### config.mk
export PLATFORM = ihp-sg13g2
export DESIGN_NAME = regfile_w5_flat
export DESIGN_NICKNAME = d
export VERILOG_FILES = /design/src/rtl/regfile_w5_if.sv /design/src/rtl/regfile_w5.sv /design/src/flat_wrapper.sv
export SDC_FILE = /design/constraint.sdc
export NUM_CORES = 2
export LEC_CHECK = 0
export ABC_AREA = 1
export BUFFER_PORTS_ARGS = -buffer_cell sg13g2_buf_2
export CAP_MARGIN = 20
export CORE_ASPECT_RATIO = 1.4
export CORE_MARGIN = 24
export CORE_UTILIZATION = 60
export CTS_BUF_LIST = sg13g2_buf_8
export DETAILED_ROUTE_END_ITERATION = 16
export GPL_ROUTABILITY_DRIVEN = 0
export PLACE_DENSITY = 0.79
export REMOVE_ABC_BUFFERS = 1
export SETUP_SLACK_MARGIN = 0.1
export SYNTH_ARGS = -nofsm -noshare
export SYNTH_HDL_FRONTEND = slang
export SYNTH_SLANG_ARGS = --single-unit
### constraint.sdc
create_clock -name clk -period 2.3 [get_ports clk]
set_input_delay 0.115 -clock clk [delete_from_list [all_inputs] [get_ports clk]]
set_output_delay 0.115 -clock clk [all_outputs]
set_load 0.05 [all_outputs]
### src/rtl/regfile_w5_if.sv
// Writeback and operand-read bus of the register file: one write port, two combinational read ports.
interface regfile_w5_if #(
  parameter int unsigned WIDTH  = 32,
  parameter int unsigned ADDR_W = 5
);
  logic              we;
  logic [ADDR_W-1:0] waddr;
  logic [WIDTH-1:0]  wdata;
  logic [ADDR_W-1:0] raddr1;
  logic [ADDR_W-1:0] raddr2;
  logic [WIDTH-1:0]  rdata1;
  logic [WIDTH-1:0]  rdata2;

  modport master (
    output we, waddr, wdata, raddr1, raddr2,
    input  rdata1, rdata2
  );

  modport slave (
    input  we, waddr, wdata, raddr1, raddr2,
    output rdata1, rdata2
  );
endinterface

### src/rtl/regfile_w5.sv
// 32-entry register file: r0 hardwired to zero, synchronous write, two
// combinational read ports with write-first bypass from the writeback port.
module regfile_w5 #(
  parameter int unsigned WIDTH  = 32,
  parameter int unsigned ADDR_W = 5
) (
  input  logic         clk,
  input  logic         rst,
  regfile_w5_if.slave  rf
);
  localparam int unsigned NREGS = 2 ** ADDR_W;

  // r0 has no storage; index 0 is resolved in the read logic.
  logic [WIDTH-1:0] regs [1:NREGS-1];

  // Storage update: reset wins over a same-cycle write.
  always_ff @(posedge clk) begin
    if (rst) begin
      for (int unsigned i = 1; i < NREGS; i++) begin
        regs[ADDR_W'(i)] <= '0;
      end
    end else if (rf.we && (rf.waddr != '0)) begin
      regs[rf.waddr] <= rf.wdata;
    end
  end

  // Read port 1
  always_comb begin
    rf.rdata1 = '0;
    if (!rst && (rf.raddr1 != '0)) begin
      if (rf.we && (rf.raddr1 == rf.waddr)) begin
        rf.rdata1 = rf.wdata;
      end else begin
        rf.rdata1 = regs[rf.raddr1];
      end
    end
  end

  // Read port 2
  always_comb begin
    rf.rdata2 = '0;
    if (!rst && (rf.raddr2 != '0)) begin
      if (rf.we && (rf.raddr2 == rf.waddr)) begin
        rf.rdata2 = rf.wdata;
      end else begin
        rf.rdata2 = regs[rf.raddr2];
      end
    end
  end
endmodule
### src/flat_wrapper.sv
// flat-port wrapper written by rule: the top's interface ports become plain ports
module regfile_w5_flat 
#(
  parameter int unsigned WIDTH  = 32,
  parameter int unsigned ADDR_W = 5
)
  (clk, rst, rf_we, rf_waddr, rf_wdata, rf_raddr1, rf_raddr2, rf_rdata1, rf_rdata2);
  regfile_w5_if #(.WIDTH(WIDTH), .ADDR_W(ADDR_W)) rf_i ();
  input  logic clk;
  input  logic rst;
  input wire logic [$bits(rf_i.we)-1:0] rf_we;
  input wire logic [$bits(rf_i.waddr)-1:0] rf_waddr;
  input wire logic [$bits(rf_i.wdata)-1:0] rf_wdata;
  input wire logic [$bits(rf_i.raddr1)-1:0] rf_raddr1;
  input wire logic [$bits(rf_i.raddr2)-1:0] rf_raddr2;
  output wire logic [$bits(rf_i.rdata1)-1:0] rf_rdata1;
  output wire logic [$bits(rf_i.rdata2)-1:0] rf_rdata2;
  assign rf_i.we = rf_we;
  assign rf_i.waddr = rf_waddr;
  assign rf_i.wdata = rf_wdata;
  assign rf_i.raddr1 = rf_raddr1;
  assign rf_i.raddr2 = rf_raddr2;
  assign rf_rdata1 = rf_i.rdata1;
  assign rf_rdata2 = rf_i.rdata2;
  regfile_w5 #(.WIDTH(WIDTH), .ADDR_W(ADDR_W)) u_core (.clk(clk), .rst(rst), .rf(rf_i));
endmodule
==> results.tsv <==
stage	metric	value	unit
pwr	total power	37.36	mW
synthesis	synthesized flop and latch total	992	
cells_and_area	Largest Register	u_core.regs	
setup_path	Setup CP Type	in2out	
pwr	Pleak	4090	nW
die	Well Taps	0	
sta	max-fanout violation count	1	
die	Initial Util	0.6039	
cells_and_area	Layout Nets	9315	
routing	DR vias	62880	
sta	Setup Skew	0	ns
cts	postcts setup bufs	0	
synthesis	post-synthesis instance total	7581	
cells_and_area	diode count	0	
placed_design	Port-buffer cells	113	
global_route	initial antenna violation count	0	
min_path	Hold Startpoint	rf_wdata[18]	
cts	clk slew on worst S/H paths	0.03	ns
global_route	total track usage	0.1786	
die	core footprint	0.1761	sq mm
cells_and_area	area grow syn2layout	11.93	%
cells_and_area	max reg flops	992	
synthesis	number of distinct library cells after synthesis	29	
routing	DR WL/cell	33.93	um
synthesis	Avg Cell Area, Syn	14.03	sq um
sta	Finish-stage setup viols	0	
cells_and_area	Top Registers	u_core.regs: 992 flops	
min_path	Hold WC Path Type	in2reg	
global_route	pin count of the biggest net entering global routing	17	
synthesis	top cell type's share of synthesized area	0.4569	
routing	DRC viols	0	
min_path	hold endpoint	u_core.regs[13][18]$_SDFFCE_PN0P_	
cells_and_area	layout cell share with drive strength beyond 1	0.06981	
pwr	Peak VDD IR	17310	uV
setup_path	cell repeated most along the worst path	buf_1	
setup_path	RR Endpoint	u_core.regs[21][21]$_SDFFCE_PN0P_	
sta	fmax	0.4609	GHz
setup_path	R2R Path Start	u_core.regs[21][21]$_SDFFCE_PN0P_	
pwr	pwr/cell area	313.8	mW/mm^2
setup_path	delay-heaviest family, CP	buffers and inverters	
sta	unrepaired setup endpoints after global routing	no	
setup_path	Arr. time, crit path	2.05	ns
setup_path	worst path cell trace	buf_2 > buf_1 > buf_1 > buf_1 > nand3_1 > nand2_1 > nand2_1 > a21oi_1 > buf_2	
cts	CTS Buffer Depth	4	
run_status	status	finished with violations	
cts	Clock Sinks	992	
routing	Routed Antenna Nets	0	
sta	Final Hold Fails	0	
setup_path	Max stage delay cell, worst path	buf_1	
die	Die ar.	0.2206	sq mm
synthesis	synthesized cell area	0.1064	sq mm
run	max capacitance violation total	0	
synthesis	Main synth FF type	dfrbpq_1	
global_route	total grt overflow	0	
setup_path	slowest stage delay, CP	0.37	ns
cts	CTS Buf Count	174	
cells_and_area	fill cell total of the finished layout	8988	
die	I/O pins	114	
synthesis	main area contributors after synthesis	dfrbpq_1 (46%), o21ai_1 (15%), nand2_1 (11%), a21oi_1 (7.8%), buf_4 (4.2%)	
setup_path	nature of the critical path startpoint	input pin	
die	Row Count	131	
setup_path	R2R cell count	2	
setup_path	WP data required	2.18	ns
cells_and_area	final core occ	0.6759	
setup_path	setup slack, reg-to-reg	1.78	ns
setup_path	Setup crit end kind	output pin	
min_path	depth of the worst hold-timing path	3	
cts	CTS tree	done	
sta	Rel. slew slack	0.6764	
routing	initial DRC count	7320	
sta	Tcrit/Tclk final	0.9433	
sta	post-layout minimum cycle time	2.170	ns
synthesis	area leader, netlist	dfrbpq_1	
die	Die Y	546.2	um
setup_path	CP Max Fanout	8	
run_status	failing checks	fanout limit	
global_route	vias in the first global route	56710	
routing	total wire length	314400	um
synthesis	Seq/Total Area, Yosys	0.4569	
synthesis	Ys Warns	2	
setup_path	Buf+Inv Stages, Crit Path	5	
cts	H-tree depth	5	
cts	root buffer cell	buf_8	
routing	drt via density	6.784	
placed_design	Detail Placement HPWL	248500	um
global_route	first-pass GRT wire length	448500	um
cts	Clock Latency Late Sink	0.47	ns
sta	slew at the pin closest to its max-slew limit	0.8114	ns
sta	Max Slew Vio Count	0	
routing	DRT Pass-1 Iters	6	
die	Die Width	403.8	um
-- stage by stage --
step	hold slack, ns	instances	worst slack [ns]	setup TNS [ns]	instance area (sq um)
after floorplan	0.2679	7772	-2.545	-124.95	103800
after global placement	0.2769	9073	0.09059	0	114500
after detailed placement	0.2803	9073	0.09612	0	114500
after CTS	0.002385	9263	0.1485	0	118900
after global routing	0.00007427	9268	0.1030	0	119100
final	0.07461	9268	0.1304	0	119100
-- placed cells by master, fill, tap and decap left out, drive strengths merged, types with 167 or more instances in the layout --
cell type,synthesis,routed
o21ai,1793,1793
nand2,1714,1714
buf,800,1479
dfrbpq,992,992
tiehi,1,992
a21oi,914,914
inv,518,519
nand3,436,436
a22oi,187,187
nor2,167,167
-- timing repair --
action | in CTS | in global routing
pin swaps | 0 | 1
endpoints found under the hold margin | 30 | 6
hold buffers | 11 | 5
resized for setup | 1 | 23
endpoints found under the setup margin | 1 | 38
-- cell type report --
type                       count  area, sq um  share of cell area
sequential                   992        48600              0.4082
multi-input combinational   5270        45180              0.3795
timing repair buffer        1317        11000             0.09240
tie                          992         7200             0.06047
clock buffer                 178         4199             0.03527
inverter                     518         2863             0.02405
clock inverter                 1        10.89          0.00009144
-- worst max-delay path by stage --
stage | startpoint | end | slack [ns] | cells after the start
after floorplan | rf_raddr2[0] | rf_rdata2[23] | -2.54 | 10
after global placement | rf_raddr1[1] | rf_rdata1[10] | 0.09 | 14
after detailed placement | rf_raddr1[2] | rf_rdata1[10] | 0.1 | 12
after CTS | rf_raddr1[1] | rf_rdata1[7] | 0.15 | 9
after global routing | rf_raddr1[3] | rf_rdata1[23] | 0.10 | 9
final | rf_raddr1[3] | rf_rdata1[23] | 0.13 | 9
-- cells in the mapped netlist, drive strengths merged, types with 3 or more instances --
library cell,number
a21oi,914
a22oi,187
buf,800
dfrbpq,992
inv,518
nand2,1714
nand2b,14
nand3,436
nor2,167
nor2b,10
nor3,24
nor4,3
o21ai,1793
xor2,3
-- metal layers --
layer   routed length, um  global-route usage  up-vias
Metal1                  -                   -    28610
Metal5               2819            0.002521        -
Metal4              50530             0.04666      265
Metal3             132000              0.2702     5467
Metal2             129100              0.4142    28540
-- worst min-delay path: cells and delay by family --
kind                   cells  cell delay [ns]
AOI/OAI and AO/OA          1             0.11
buffers and inverters      2             0.29
-- power breakdown --
group          internal (mW)  total [mW]  switching [mW]
Combinational          0.846        3.48            2.63
Sequential              23.5        23.5          0.0587
Clock                   5.72        10.3            4.63
Total                   30.0        37.4            7.32
-- kinds of logic (layout without fill, tap and decap cells) --
| group | Yosys count | count (layout) | synth area share |
|---|---|---|---|
| compound gates | 2895 | 2895 | 0.2501 |
| simple gates | 2370 | 2370 | 0.1736 |
| buf+inv | 1318 | 2014 | 0.1186 |
| flops | 992 | 992 | 0.4569 |
| xor+xnor | 5 | 5 | 0.0006824 |
| other cells | 1 | 992 | 0.00006824 |
No activity file was read; power rests on OpenSTA's default activity.
